<file path="src/rtl/mhp_pkg.sv">
// Shared definitions for the MHP control blocks: scheduler states, reserved
// transaction ids and the default timing constants used alongside the mhp engine.
package mhp_pkg;

    localparam int DEF_TIMEOUT_CYC   = 1024;
    localparam int DEF_MAX_RETRY     = 3;
    localparam int DEF_KEEPALIVE_CYC = 65536;

    typedef enum logic [2:0] {
        ST_IDLE   = 3'd0,
        ST_HELLO  = 3'd1,
        ST_LINKED = 3'd2,
        ST_ISSUE  = 3'd3,
        ST_WAIT   = 3'd4,
        ST_DONE   = 3'd5
    } mhp_state_t;

    // Ids above the task range are reserved for link maintenance traffic.
    function automatic int id_keep(input int n_task);
        return n_task;
    endfunction

    function automatic int id_hello(input int n_task);
        return n_task + 1;
    endfunction

    // Bits needed to hold 0..max_val, never less than one.
    function automatic int width_of(input int max_val);
        return ($clog2(max_val + 1) < 1) ? 1 : $clog2(max_val + 1);
    endfunction

endpackage

</file>
<file path="src/rtl/mhp_rr_arbiter.sv">
// Round-robin picker over the task request lines; the pointer only moves
// when the scheduler actually takes the offered grant.
module mhp_rr_arbiter
    import mhp_pkg::*;
#(
    parameter int N  = 4,
    parameter int IW = 3
) (
    input  logic          clk,
    input  logic          rst_n,
    input  logic [N-1:0]  req,
    input  logic          advance,
    output logic [IW-1:0] grant,
    output logic          grant_valid,
    output logic [IW-1:0] ptr
);

    logic [IW-1:0] ptr_r;

    // Lowest requester overall covers the wrap case; lowest at/above the pointer overrides it.
    always_comb begin
        grant = {IW{1'b0}};
        for (int i = N - 1; i >= 0; i--) begin
            grant = req[i] ? IW'(i) : grant;
        end
        for (int i = N - 1; i >= 0; i--) begin
            grant = (req[i] && (IW'(i) >= ptr_r)) ? IW'(i) : grant;
        end
    end

    assign grant_valid = |req;
    assign ptr         = ptr_r;

    // Pointer lands just past the granted index, wrapping at N.
    always_ff @(posedge clk or negedge rst_n) begin
        if (!rst_n) begin
            ptr_r <= {IW{1'b0}};
        end else if (advance && grant_valid) begin
            ptr_r <= (grant == IW'(N - 1)) ? {IW{1'b0}} : grant + IW'(1);
        end else begin
            ptr_r <= ptr_r;
        end
    end

endmodule

</file>
<file path="src/rtl/mhp_link_scheduler.sv">
// Link bring-up, keepalive and round-robin task arbitration in front of one
// mhp engine, driving its send/done handshake with timeout and bounded retry.
module mhp_link_scheduler
    import mhp_pkg::*;
#(
    parameter int N_TASK        = 4,
    parameter int TIMEOUT_CYC   = DEF_TIMEOUT_CYC,
    parameter int MAX_RETRY     = DEF_MAX_RETRY,
    parameter int KEEPALIVE_CYC = DEF_KEEPALIVE_CYC,
    parameter int ID_W          = $clog2(N_TASK + 2)
) (
    input  logic              i_clk,
    input  logic              i_rst_n,
    input  logic              i_enable,
    input  logic              i_link_drop,
    input  logic [N_TASK-1:0] i_task_req,
    output logic [N_TASK-1:0] o_task_ack,
    output logic [N_TASK-1:0] o_task_err,
    output logic              o_send,
    output logic [ID_W-1:0]   o_send_id,
    input  logic              i_done,
    output logic              o_link,
    output logic              o_link_lost,
    output logic              o_busy
);

    localparam int TMR_W = width_of(TIMEOUT_CYC);
    localparam int RTY_W = width_of(MAX_RETRY);
    localparam int KA_W  = width_of(KEEPALIVE_CYC);
    localparam logic [ID_W-1:0] ID_KEEP_L  = ID_W'(id_keep(N_TASK));
    localparam logic [ID_W-1:0] ID_HELLO_L = ID_W'(id_hello(N_TASK));

    mhp_state_t        state_r;
    logic [ID_W-1:0]   id_r;
    logic [TMR_W-1:0]  timer_r;
    logic [RTY_W-1:0]  retry_r;
    logic [KA_W-1:0]   ka_r;
    logic              fail_r;
    logic              send_r;
    logic              link_r;
    logic              lost_r;
    logic              busy_r;
    logic [N_TASK-1:0] ack_r;
    logic [N_TASK-1:0] err_r;

    logic [ID_W-1:0]   grant_s;
    logic              grant_valid_s;
    logic              link_drop_s;
    logic              take_task_s;
    logic              id_is_task_s;
    logic [N_TASK-1:0] task_onehot_s;
    logic [KA_W-1:0]   ka_inc_s;

    // A drop only matters once the link is up; during hello it is ignored.
    assign link_drop_s   = i_link_drop && link_r;
    assign take_task_s   = (state_r == ST_LINKED) && !link_drop_s && i_enable && grant_valid_s;
    assign id_is_task_s  = (id_r < ID_KEEP_L);
    assign task_onehot_s = N_TASK'(1'b1) << id_r;
    assign ka_inc_s      = (ka_r == KA_W'(KEEPALIVE_CYC)) ? ka_r : ka_r + KA_W'(1);

    mhp_rr_arbiter #(
        .N  (N_TASK),
        .IW (ID_W)
    ) u_arb (
        .clk         (i_clk),
        .rst_n       (i_rst_n),
        .req         (i_task_req),
        .advance     (take_task_s),
        .grant       (grant_s),
        .grant_valid (grant_valid_s),
        .ptr         ()
    );

    // Scheduler FSM; every output is a register so pulses line up with the state they describe.
    always_ff @(posedge i_clk or negedge i_rst_n) begin
        if (!i_rst_n) begin
            state_r <= ST_IDLE;
            id_r    <= {ID_W{1'b0}};
            timer_r <= {TMR_W{1'b0}};
            retry_r <= {RTY_W{1'b0}};
            ka_r    <= {KA_W{1'b0}};
            fail_r  <= 1'b0;
            send_r  <= 1'b0;
            link_r  <= 1'b0;
            lost_r  <= 1'b0;
            busy_r  <= 1'b0;
            ack_r   <= {N_TASK{1'b0}};
            err_r   <= {N_TASK{1'b0}};
        end else begin
            send_r <= 1'b0;
            lost_r <= 1'b0;
            ack_r  <= {N_TASK{1'b0}};
            err_r  <= {N_TASK{1'b0}};
            if (link_drop_s) begin
                // Outstanding task stays unanswered; its held request is served after relink.
                state_r <= ST_IDLE;
                link_r  <= 1'b0;
                lost_r  <= 1'b1;
                busy_r  <= 1'b0;
                retry_r <= {RTY_W{1'b0}};
                fail_r  <= 1'b0;
            end else begin
                case (state_r)
                    ST_IDLE: begin
                        retry_r <= {RTY_W{1'b0}};
                        if (i_enable) begin
                            id_r    <= ID_HELLO_L;
                            state_r <= ST_ISSUE;
                            send_r  <= 1'b1;
                            busy_r  <= 1'b1;
                        end else begin
                            state_r <= ST_IDLE;
                        end
                    end
                    ST_LINKED: begin
                        if (!i_enable) begin
                            state_r <= ST_IDLE;
                            link_r  <= 1'b0;
                            lost_r  <= 1'b1;
                        end else if (grant_valid_s) begin
                            id_r    <= grant_s;
                            state_r <= ST_ISSUE;
                            send_r  <= 1'b1;
                            busy_r  <= 1'b1;
                        end else if (ka_inc_s == KA_W'(KEEPALIVE_CYC)) begin
                            id_r    <= ID_KEEP_L;
                            state_r <= ST_ISSUE;
                            send_r  <= 1'b1;
                            busy_r  <= 1'b1;
                        end else begin
                            ka_r <= ka_inc_s;
                        end
                    end
                    ST_ISSUE: begin
                        timer_r <= TMR_W'(1);
                        state_r <= ST_WAIT;
                    end
                    ST_WAIT: begin
                        // timer_r counts WAIT cycles including this one, so done on the last one still wins.
                        if (i_done) begin
                            state_r <= ST_DONE;
                            fail_r  <= 1'b0;
                            busy_r  <= 1'b0;
                            ack_r   <= id_is_task_s ? task_onehot_s : {N_TASK{1'b0}};
                        end else if (timer_r == TMR_W'(TIMEOUT_CYC)) begin
                            if (retry_r < RTY_W'(MAX_RETRY)) begin
                                retry_r <= retry_r + RTY_W'(1);
                                state_r <= ST_ISSUE;
                                send_r  <= 1'b1;
                            end else begin
                                state_r <= ST_DONE;
                                fail_r  <= 1'b1;
                                busy_r  <= 1'b0;
                                err_r   <= id_is_task_s ? task_onehot_s : {N_TASK{1'b0}};
                            end
                        end else begin
                            timer_r <= timer_r + TMR_W'(1);
                        end
                    end
                    ST_DONE: begin
                        retry_r <= {RTY_W{1'b0}};
                        ka_r    <= {KA_W{1'b0}};
                        if (!fail_r) begin
                            state_r <= ST_LINKED;
                            link_r  <= (id_r == ID_HELLO_L) ? 1'b1 : link_r;
                        end else if (id_r == ID_HELLO_L) begin
                            state_r <= ST_IDLE;
                        end else if (id_r == ID_KEEP_L) begin
                            state_r <= ST_IDLE;
                            link_r  <= 1'b0;
                            lost_r  <= 1'b1;
                        end else begin
                            state_r <= ST_LINKED;
                        end
                    end
                    default: begin
                        state_r <= ST_IDLE;
                        link_r  <= 1'b0;
                        busy_r  <= 1'b0;
                    end
                endcase
            end
        end
    end

    assign o_send      = send_r;
    assign o_send_id   = id_r;
    assign o_link      = link_r;
    assign o_link_lost = lost_r;
    assign o_busy      = busy_r;
    assign o_task_ack  = ack_r;
    assign o_task_err  = err_r;

endmodule

</file>
<file path="config.mk">
export PLATFORM = ihp-sg13g2
export DESIGN_NAME = mhp_link_scheduler
export DESIGN_NICKNAME = d
export VERILOG_FILES = /design/src/rtl/mhp_pkg.sv /design/src/rtl/mhp_rr_arbiter.sv /design/src/rtl/mhp_link_scheduler.sv
export SDC_FILE = /design/constraint.sdc
export NUM_CORES = 1
export LEC_CHECK = 0
export BUFFER_PORTS_ARGS = -buffer_cell sg13g2_buf_2
export CAP_MARGIN = 5
export CORE_MARGIN = 24
export CORE_UTILIZATION = 25
export CTS_BUF_LIST = sg13g2_buf_16
export DETAILED_ROUTE_END_ITERATION = 10
export MAX_ROUTING_LAYER = Metal4
export SLEW_MARGIN = 30
export SYNTH_ARGS = -nofsm -noshare
export SYNTH_HDL_FRONTEND = slang
export SYNTH_SLANG_ARGS = --single-unit
</file>
<file path="constraint.sdc">
create_clock -name i_clk -period 4 [get_ports i_clk]
set_input_delay 0.8 -clock i_clk [delete_from_list [all_inputs] [get_ports i_clk]]
set_output_delay 0.8 -clock i_clk [all_outputs]
set_load 0.02 [all_outputs]
</file>
Yosys cells after proc, flatten, opt, wreduce, memory -nomap -nowiden --
Index checks and enable logic that the tools add are counted.
Word-level totals: register bits 52, bits in latches 0, memory bits (writable) 0, ROM bits 0, output and inout port bits 15, word-level logic and storage cells 171, memories 0
Operators by class: add/sub/neg operators 4, $mul 0, divide/modulo/power cells 0, $lt $le $gt $ge 6, eq/ne operators 33, shift-type cells 1, muxes and demuxes 84, bitwise operators 1, reduce and logical (&&, ||, !) cells 29
Operators with widths (count):
- $mux W17 | 4
- $mux W3 | 19
- $mux W4 | 9
- $eq A17 B17 Y1 const B | 2
- $pmux W17 S2 | 1
- $mux W1 | 32
- $mux W11 | 2
- $pmux W11 S2 | 1
- $ne A3 B3 Y1 const B | 7
- $ne A4 B4 Y1 const B | 5
- $mux W2 | 9
- $add A17 B1 Y17 const B | 1
- $pmux W3 S5 | 1
- $reduce_and A5 Y1 | 3
- $eq A3 B3 Y1 const B | 4
- $ne A2 B2 Y1 const B | 6
- $add A11 B1 Y11 const B | 1
- $eq A11 B11 Y1 const B | 1
- $eq A3 B2 Y1 const B | 3
- $logic_and A1 B1 Y1 | 9
- $reduce_and A4 Y1 | 2
- $reduce_bool A2 Y1 | 4
- $ge A1 B3 Y1 const A | 2
- $ge A2 B3 Y1 const A | 2
- other kinds (24) | 28

Depth between registers and ports, before layout --
Gate-level depths: netlist (run 1).
depth after elaboration 11, mapped depth 9, mapped depth without buffers 7

Cells and area by module --
Synthesis (run 1) repeated with hierarchy kept, for this count alone.
Second synthesis, totals: cell total of the unflattened synthesis 340, area, all modules 5246.9 um^2
By module, submodules not included:
- mhp_link_scheduler | instances 1, cells an instance 307, area an instance 4858.6 um^2, sequential area each 2400.5 um^2
- mhp_rr_arbiter | instances 1, cells an instance 33, area an instance 388.2 um^2, sequential area each 98.0 um^2

Least setup slack after synthesis (run 1) --
No wires, ideal clock.
kind input-to-reg, start point input i_task_req[3], end point register ka_r[13], setup time 0.129 ns, arrival 1.710 ns, data required time 3.871 ns, slack 2.161 ns, stages 7, buffers on the path 1, path through nor4_1 -> and2_1 -> o21ai_1 -> buf_1 -> nor2_1 -> nand3_1 -> o21ai_1
Between the ends: longest elaborated chain between the ends 3
RTL lines:
- start, declared | RTL line mhp_link_scheduler.sv:16 | input logic [N_TASK-1:0] i_task_req,
- $reduce_or A4 Y1 | RTL line mhp_rr_arbiter.sv:31 | assign grant_valid = |req;
- $ne A2 B2 Y1 (no source line)
- $reduce_and A5 Y1 (no source line)
- end signal, assigned | RTL line mhp_link_scheduler.sv:81 | ka_r <= {KA_W{1'b0}};
- end signal, assigned | RTL line mhp_link_scheduler.sv:131 | ka_r <= ka_inc_s;
- end signal, assigned | RTL line mhp_link_scheduler.sv:162 | ka_r <= {KA_W{1'b0}};
- end, declared | RTL line mhp_link_scheduler.sv:37 | logic [KA_W-1:0] ka_r;
No other way between the ends. A chain may end at the register's enable or synchronous reset.

Worst setup path after layout (run 1) --
start point input i_task_req[2], end point register ka_r[10]
The elaborated chain is that of the path after synthesis.

==> metrics, run 1 <==
I/O pins=24; Peak Freq=0.488 GHz; root buf cell=buf_16; CTS resizes=0; slowest cell delay on critical path=~0.33 ns; IR drop worst, VDD=between 4 and 5 mV; post-synth top area cell=dfrbpq_1; largest net degree at the start of global routing=9; Die Y=between 150 and 200 um; Power, Total=approximately 1.9 mW; GRT Total Usage=around 5.0%; RSZ-0062 raised after global routing=false; Worst Tran Pin Value=between 0.3 and 0.4 ns; clock skew=about 0.0030 ns; WL Metal3=4460 um; Worst Hold Class=flip-flop to flip-flop; wire length on Metal2=~5000 um; H-Tree Depth=3; Post-synth top cells=dfrbpq_1, nor2_1, o21ai_1; Slew headroom=a little over four fifths; mapped cell area=5110 um2; part of the Yosys area used for sequential elements=48.9%; count leader, synth=dfrbpq_1; Netlist cell types=32; CTS tree=done; Data arrival, critical path=between 2 and 2.5 ns; Final Max Slew Viols=0; Initial Util=approximately 26%; global-route wire length before repair=approximately 16,000 um; max-fanout violation count=0; Synth area leaders=dfrbpq_1, o21ai_1, nor2_1, nand2_1, nand3_1; Post-Place Worst Slack=~1.8 ns; kind of start point of the critical path=primary input; critical path endpoint category=flip-flop; RD Place Congestion=roughly 0.62; hold buffer count at cts=0; Mean Syn Cell Area=15.4 um2; port buffer count=23; Synth Instances=about 330; Filler Cells Inserted=approximately 1,400; critical path cell sequence=buf_2, nor4_1, and2_1, o21ai_1, buf_1, nand2b_1, nor4_1, a22oi_1, o21ai_1; Max Cap Viol=0; DRC viols=0; Clock Latency Late Sink=between 0.15 and 0.2 ns; Seq pwr share=49.5%; initial drt markers=~160; initial antenna violation count=0; total clock sinks=between 50 and 60; routed wl Metal4=between 150 and 200 um; Post-DP Area=between 5000 and 6000 um2; GRT Residual Overflow=0; first-pass detailed-route iteration total=4; postcts setup bufs=0; # Taps=0; Core Footprint=~20,000 um2; Tcrit/Tclk final=between 50% and 60%; Worst R2R Setup Slack=roughly 2.1 ns; Vias=around 2,500; die footprint=36,500 um2; number of setup violations in the final report=0; Hold Fails Final Rpt=0; fin nets=approximately 380; CTS buffer count=9; Main synth FF type=dfrbpq_1; status=finished clean; layout cell share with drive strength beyond 1=9.28%; Antenna Violating Nets Remaining=0; post-route setup TNS=0 ns; Sw Share=approximately 28%; Worst-path clk slew=approximately 0.02 ns; Layout area overhead=13.2%; row count=37; Combinational Power Share=between 20 and 25%; DP HPWL=about 7300 um; smallest setup slack after layout=~2 ns; vias per cell=~6.7; post-layout util=between 20% and 30%; number of global-route vias before repair=roughly 2,600; maximum clock insertion buffer count=2; Ys Warns=1; share of the synthesized area in the top cell type=between 40% and 50%; ANT cells=0; Int Power=approximately 1.4 mW; post-route cell area=between 5000 and 6000 um2; syn nets=~340; worst-path fanout max=8; clock share of power=25.7%; fin crit period=about 2.0 ns; CP max-delay cell=nor4_1; Synth Register Bits=51; worst endpoint required time=just over 4 ns; aggregate routed wire length=~9700 um; Leakage=around 910 nW; critical path class=primary input to flip-flop; die width=approximately 190 um; Net Switching=roughly 0.54 mW; total power divided by cell area=~330 nW/um2; Routed WL per cell=about 26 um
==> worst paths after layout <==
kind	end	from	cells past startpoint
setup reg to reg	o_busy	ka_r[2]	8
min in group asynchronous	timer_r[8]	i_rst_n	1
max in group asynchronous	ka_r[2]	i_rst_n	4
setup / recovery	ka_r[10]	i_task_req[2]	9
hold / removal	ka_r[16]	ka_r[16]	2
hold reg to reg	ka_r[16]	ka_r[16]	2
==> cell families (layout without fill, tap and decap cells) <==
group	count (synthesis)	count (layout)	share of synthesized area [%]
and+or+nand+nor	174	174	31.2
AOI/OAI and AO/OA	62	62	11.6
DFF	51	51	48.9
buffers and inverters	32	77	4.40
xor gates and xnor gates	10	10	2.84
muxes	3	3	1.07
==> area by class of cell <==
class / instances / area [um2] / share of cell area, %
flip-flops and latches: 51 / 2500 / 43.2
multi-input cells: 249 / 2390 / 41.3
clock buffers: 9 / 408 / 7.05
repair buffers: 45 / 368 / 6.36
inverters: 18 / 98.0 / 1.69
clock inverters: 5 / 27.2 / 0.470
==> stage by stage <==
stage,hold WS (ns),std cells
after floorplan,0.276,332
after global placement,0.309,363
after detailed placement,0.310,363
after CTS,0.318,377
after global routing,0.338,377
final,0.317,377
==> cells in the final DEF, fill, tap and decap left out, types with 5 or more instances in the layout <==
master    count
and2_1       10
and3_1        5
or4_1         5
nor3_1       16
buf_2        23
and4_1        5
nand2_1      34
inv_1        23
nor4_1       11
dfrbpq_1     51
nor2_1       35
nand2b_1      7
nand4_1      13
xor2_1        7
a21oi_1      16
a22oi_1       6
buf_1        22
nand3_1      22
o21ai_1      35
buf_16        9
==> power groups by stage <==
stage | clock network, mW | registers [mW] | logic [mW]
finish | 0.485 | 0.936 | 0.469
floorplan | 0 | 0.931 | 0.331
global route | 0.507 | 0.951 | 0.525
global placement | 0 | 0.939 | 0.453
detailed placement | 0 | 0.940 | 0.464
CTS | 0.492 | 0.936 | 0.468
==> per-layer routing <==
layer   vias up  GRT usage [%]  share of wire (%)
Metal5        -              -                  0
Metal4        0              0                1.9
Metal3       44           5.80                 46
Metal2     1169           8.82                 52
Metal1     1299              -                  -
==> registers in the layout, indices dropped and copies added, names as in the netlist <==
register and flops:
ka_r 17, timer_r 11, o_task_ack 4, o_task_err 4
o_send_id 3, state_r 3, retry_r 2, u_arb.ptr 2
fail_r 1, o_busy 1, o_link 1, o_link_lost 1
o_send 1
==> critical path, delay by kind of cell <==
family,cells,cell delay [ns]
compound gates,3,0.22
buf+inv,2,0.24
simple gates,4,0.83
(Power assumes the default switching activity.)
==> inputs of run 2 (changes only) <==
==> constraint.sdc (replaced) <==
create_clock -name i_clk -period 2 [get_ports i_clk]
set_input_delay 0.4 -clock i_clk [delete_from_list [all_inputs] [get_ports i_clk]]
set_output_delay 0.4 -clock i_clk [all_outputs]
set_load 0.02 [all_outputs]
==> metrics, run 2 (synthesis gave the netlist of run 1 again) <==
Hold Fails Final Rpt=0 (unchanged); CTS tree=done; Final Max Slew Viols=0 (unchanged); port buffer count=23 (unchanged); reg2reg path depth=9 (+1); largest net degree at the start of global routing=9 (unchanged); Max Cap Viol=0 (unchanged); die width=191 um (unchanged); Leakage=908 nW (+0.37%); Metal4 usage in global routing=0% (unchanged); Metal2 GRT Util=8.90% (+0.074 points); Data arrival, critical path=1.69 ns (-0.39 ns); # Taps=0 (unchanged); total clock sinks=51 (unchanged); number of setup violations in the final report=0 (unchanged); aggregate routed wire length=9450 um (-2.4%); grt peak-use layer=Metal2; max FFs per register=17 (unchanged); total power divided by cell area=649 nW/um2 (+99%); Worst Hold Class=flip-flop to flip-flop; I/O pins=24 (unchanged); first-pass detailed-route iteration total=4 (unchanged); vias per cell=6.70 (+0.60%); root buf cell=buf_16; Worst R2R Setup Slack=0.34 ns (-1.77 ns); initial drt markers=97 (-39%); Core Footprint=19,900 um2 (unchanged); CTS resizes=0 (unchanged); R2R Path End=ka_r[0]; fin nets=387 (+1.0%); DRC viols=0 (unchanged); Clock Latency Late Sink=0.17 ns (about the same); GRT Total Usage=4.99% (+0.034 points); die footprint=36,500 um2 (unchanged); post-route setup TNS=0 ns (unchanged); maximum clock insertion buffer count=2 (unchanged); worst-path fanout max=7 (-1); commonest cells after routing, fill and taps aside=dfrbpq_1, nor2_1, o21ai_1; Vias=2,554 (+1.7%); Metal3 Use GR=5.83% (+0.029 points); Hold Worst Slack=0.308 ns (-0.00848 ns); FF-to-FF Start=ka_r[2]; Antenna Violating Nets Remaining=0 (unchanged); critical path endpoint category=flip-flop; global-route wire length before repair=15,600 um (-0.19%); kind of start point of the critical path=flip-flop; GRT Residual Overflow=0 (unchanged); Largest Register=ka_r; clock skew=0.00419 ns (+0.00117 ns); H-Tree Depth=3 (unchanged); Routed WL per cell=24.8 um (-3.4%); Peak Freq=a little over 0.6 GHz; postcts setup bufs=0 (unchanged); Tcrit/Tclk final=between 80 and 90%; hold buffer count at cts=0 (unchanged); initial antenna violation count=0 (unchanged); most common cell after layout, fill and taps aside=dfrbpq_1; Layout area overhead=13.9%; hold worst-path end=ka_r[16]; min-delay src=ka_r[16]; max-fanout violation count=0 (unchanged); number of global-route vias before repair=2,573 (+0.43%); Worst Tran Pin Value=0.349 ns (-0.0427 ns); Slew headroom=86.1% (+1.7 points); layout cell share with drive strength beyond 1=9.71% (+0.43 points); status=finished clean; RSZ-0062 raised after global routing=false; DP HPWL=7290 um (-0.49%); Initial Util=25.6% (unchanged); Post-Place Worst Slack=0.274 ns (-1.52 ns); row count=37 (unchanged); Power, Total=3.78 mW (+100%); RD Place Congestion=0.611 (-1.0%); ANT cells=0 (unchanged); biggest regs=ka_r x17, timer_r x11; worst endpoint required time=2.03 ns (-2.00 ns); Die Y=191 um (unchanged); hold path cells=2 (unchanged); IR drop worst, VDD=14.6 mV (+260%); fin crit period=~1.7 ns; critical path class=flip-flop to flip-flop; CTS buffer count=9 (unchanged); Worst-path clk slew=0.02 ns (about the same); smallest setup slack after layout=0.343 ns (-1.61 ns)
## run 2: cell count changes in the layout (fill, tap and decap cells not counted)
cell / delta
buf_1: +2
buf_2: +2
## run 2: area by class of cell
class	count	area (um2)
fill	1341	14100
clock inverter	5	27.2
multi-input combinational	249	2390
inverter	18	98.0
sequential	51	2500
clock buffer	9	408
timing repair buffer	49	401
## run 2: critical path, stage by stage (launching register included)
cell and delay (ns):
dfrbpq_1 0.24, nand4_1 0.27, or3_1 0.26, a22oi_1 0.10, a21o_2 0.13, and2_1 0.11
buf_2 0.12, buf_2 0.12, nand4_1 0.12, o21ai_1 0.06
## run 2: report_power, final
part / switching (mW) / total [mW] / internal, mW
combinational: 0.581 / 0.929 / 0.348
sequential: 0.178 / 1.88 / 1.70
clock: 0.312 / 0.974 / 0.661
total: 1.07 / 3.78 / 2.71
## run 2: per-layer routing
metal	wire length [um]	up-vias
Metal5	0	-
Metal4	200	0
Metal3	4360	50
Metal2	4890	1190
Metal1	-	1314
## run 2: stage by stage
stage | utilization (%) | area, um2 | cells
final | 29.2 | 5820 | 381
after global routing | 29.2 | 5820 | 381
after CTS | 29.2 | 5820 | 381
after detailed placement | 27.0 | 5390 | 367
after global placement | 27.0 | 5390 | 367
after floorplan | - | 5110 | 332
## run 2: worst max path at each step
stage	end	startpoint
final	ka_r[0]	ka_r[2]
after global routing	ka_r[1]	ka_r[2]
after CTS	ka_r[1]	ka_r[2]
after detailed placement	ka_r[13]	i_task_req[3]
after global placement	ka_r[6]	i_task_req[3]
after floorplan	o_send_id[0]	ka_r[2]
==> inputs of run 3 (changes only) <==
==> constraint.sdc (replaced) <==
create_clock -name i_clk -period 1.6 [get_ports i_clk]
set_input_delay 0.32 -clock i_clk [delete_from_list [all_inputs] [get_ports i_clk]]
set_output_delay 0.32 -clock i_clk [all_outputs]
set_load 0.02 [all_outputs]
==> metrics, run 3 (synthesis gave the netlist of run 1 again) <==
dpl cells=387 (+5.4%); initial drt markers=126 (+30%); GRT Residual Overflow=0 (unchanged); Filler Cells Inserted=1,356 (+1.1%); total power divided by cell area=803 nW/um2 (+24%); number of setup violations in the final report=0 (unchanged); IR drop worst, VDD=12.5 mV (-14%); Slew headroom=87.6% (+1.5 points); die width=191 um (unchanged); Clock Latency Late Sink=0.16 ns (about the same); worst endpoint required time=1.64 ns (-0.39 ns); hold path cells=2 (unchanged); DRC viols=0 (unchanged); GRT Total Usage=5.14% (+0.15 points); RSZ-0062 raised after global routing=false; commonest cells after routing, fill and taps aside=dfrbpq_1, buf_1, nor2_1, o21ai_1, nand2_1; Largest Register=ka_r; root buf cell=buf_16; CTS tree=done; RD Place Congestion=0.615 (+0.69%); Layout area overhead=17.4%; Antenna Violating Nets Remaining=0 (unchanged); Hold Fails Final Rpt=0 (unchanged); final std cells w/o fill=401 (+5.2%); Initial Util=25.6% (unchanged); DP HPWL=7510 um (+3.1%); total clock sinks=51 (unchanged); # Taps=0 (unchanged); hold buffer count at cts=0 (unchanged); H-Tree Depth=3 (unchanged); vias per cell=6.41 (-4.4%); reg2reg path depth=8 (-1); fin crit period=1.48 ns (-0.178 ns); kind of start point of the critical path=flip-flop; fin nets=407 (+5.2%); Worst Tran Pin Value=0.311 ns (-0.0376 ns); Core Footprint=19,900 um2 (unchanged); status=finished clean; aggregate routed wire length=9770 um (+3.4%); clock skew=0.00453 ns (+0.000336 ns); row count=37 (unchanged); Final Max Slew Viols=0 (unchanged); biggest regs=ka_r x17, timer_r x11; Multi-input gate area=2400 um2 (+0.53%); number of global-route vias before repair=2,645 (+2.8%); Worst Hold Class=flip-flop to flip-flop; initial antenna violation count=0 (unchanged); first-pass detailed-route iteration total=4 (unchanged); critical path endpoint category=flip-flop; Data arrival, critical path=1.52 ns (-0.17 ns); Die Y=191 um (unchanged); global-route wire length before repair=15,900 um (+2.2%); Tcrit/Tclk final=92.5% (+9.6 points); maximum clock insertion buffer count=2 (unchanged); Vias=2,571 (+0.67%); Routed WL per cell=24.4 um (-1.8%); Max Cap Viol=0 (unchanged); critical path class=flip-flop to flip-flop; layout cell share with drive strength beyond 1=10.7% (+1.0 points); post-route setup TNS=0 ns (unchanged); die footprint=36,500 um2 (unchanged); max FFs per register=17 (unchanged); I/O pins=24 (unchanged); most common cell after layout, fill and taps aside=dfrbpq_1; CTS buffer count=9 (unchanged); register area=2500 um2 (unchanged); port buffer count=23 (unchanged); worst-path fanout max=6 (-1); Worst-path clk slew=0.02 ns (about the same); max-fanout violation count=0 (unchanged); largest net degree at the start of global routing=9 (unchanged); Leakage=894 nW (-1.6%); ANT cells=0 (unchanged); Peak Freq=0.676 GHz (+12%)
## run 3: worst max-delay path, stage by stage, from the launching register on
cell      delay, ns
dfrbpq_1       0.23
nand4_1        0.16
buf_1          0.12
nor3_2         0.13
a22oi_1        0.09
a21o_2         0.16
and2_1         0.12
a21o_2         0.20
mux2_1         0.14
## run 3: what timing repair did
| action | 4_1_cts | 5_1_grt |
|---|---|---|
| setup endpoints to repair | 0 | 3 |
| resized for setup | 0 | 3 |
| setup buffers | 0 | 0 |
## run 3: final timing paths
kind / slack, ns / start / endpoint
hold / removal: 0.31 / ka_r[16] / ka_r[16]
setup / recovery: 0.12 / ka_r[4] / o_send_id[0]
min in group asynchronous: 0.40 / i_rst_n / state_r[0]
setup reg to reg: 0.12 / ka_r[4] / o_send_id[0]
max in group asynchronous: 0.77 / i_rst_n / ka_r[8]
hold reg to reg: 0.31 / ka_r[16] / ka_r[16]
## run 3: stage by stage
step | power [mW] | hold WS [ns] | area, um2 | setup slack [ns] | utilization, %
floorplan | 3.16 | 0.276 | 5110 | 0.123 | -
global placement | 3.58 | 0.302 | 5550 | 0.107 | 27.8
detailed placement | 3.60 | 0.306 | 5550 | 0.0455 | 27.8
CTS | 4.83 | 0.312 | 5990 | 0.0810 | 30.0
global route | 5.06 | 0.330 | 6000 | 0.0114 | 30.1
finish | 4.82 | 0.308 | 6000 | 0.121 | 30.1
## run 3: cell type report
| class | count | area share, % |
|---|---|---|
| inverter | 18 | 1.63 |
| clock buffer | 9 | 6.80 |
| sequential | 51 | 41.6 |
| clock inverter | 5 | 0.454 |
| timing repair buffer | 69 | 9.46 |
| multi-input combinational | 249 | 40.0 |
## run 3: layer usage
layer   up-vias  wire [um]  share of wire (%)  track usage [%]
Metal1     1347          -                  -                -
Metal3       48       4530                 46             6.17
Metal5        -          0                  0                -
Metal2     1176       5050                 52             8.95
Metal4        0        197                2.0                0
## run 3: report_power, final
| group | switching (mW) | internal (mW) |
|---|---|---|
| sequential | 0.192 | 2.12 |
| combinational | 0.794 | 0.496 |
| clock | 0.388 | 0.827 |
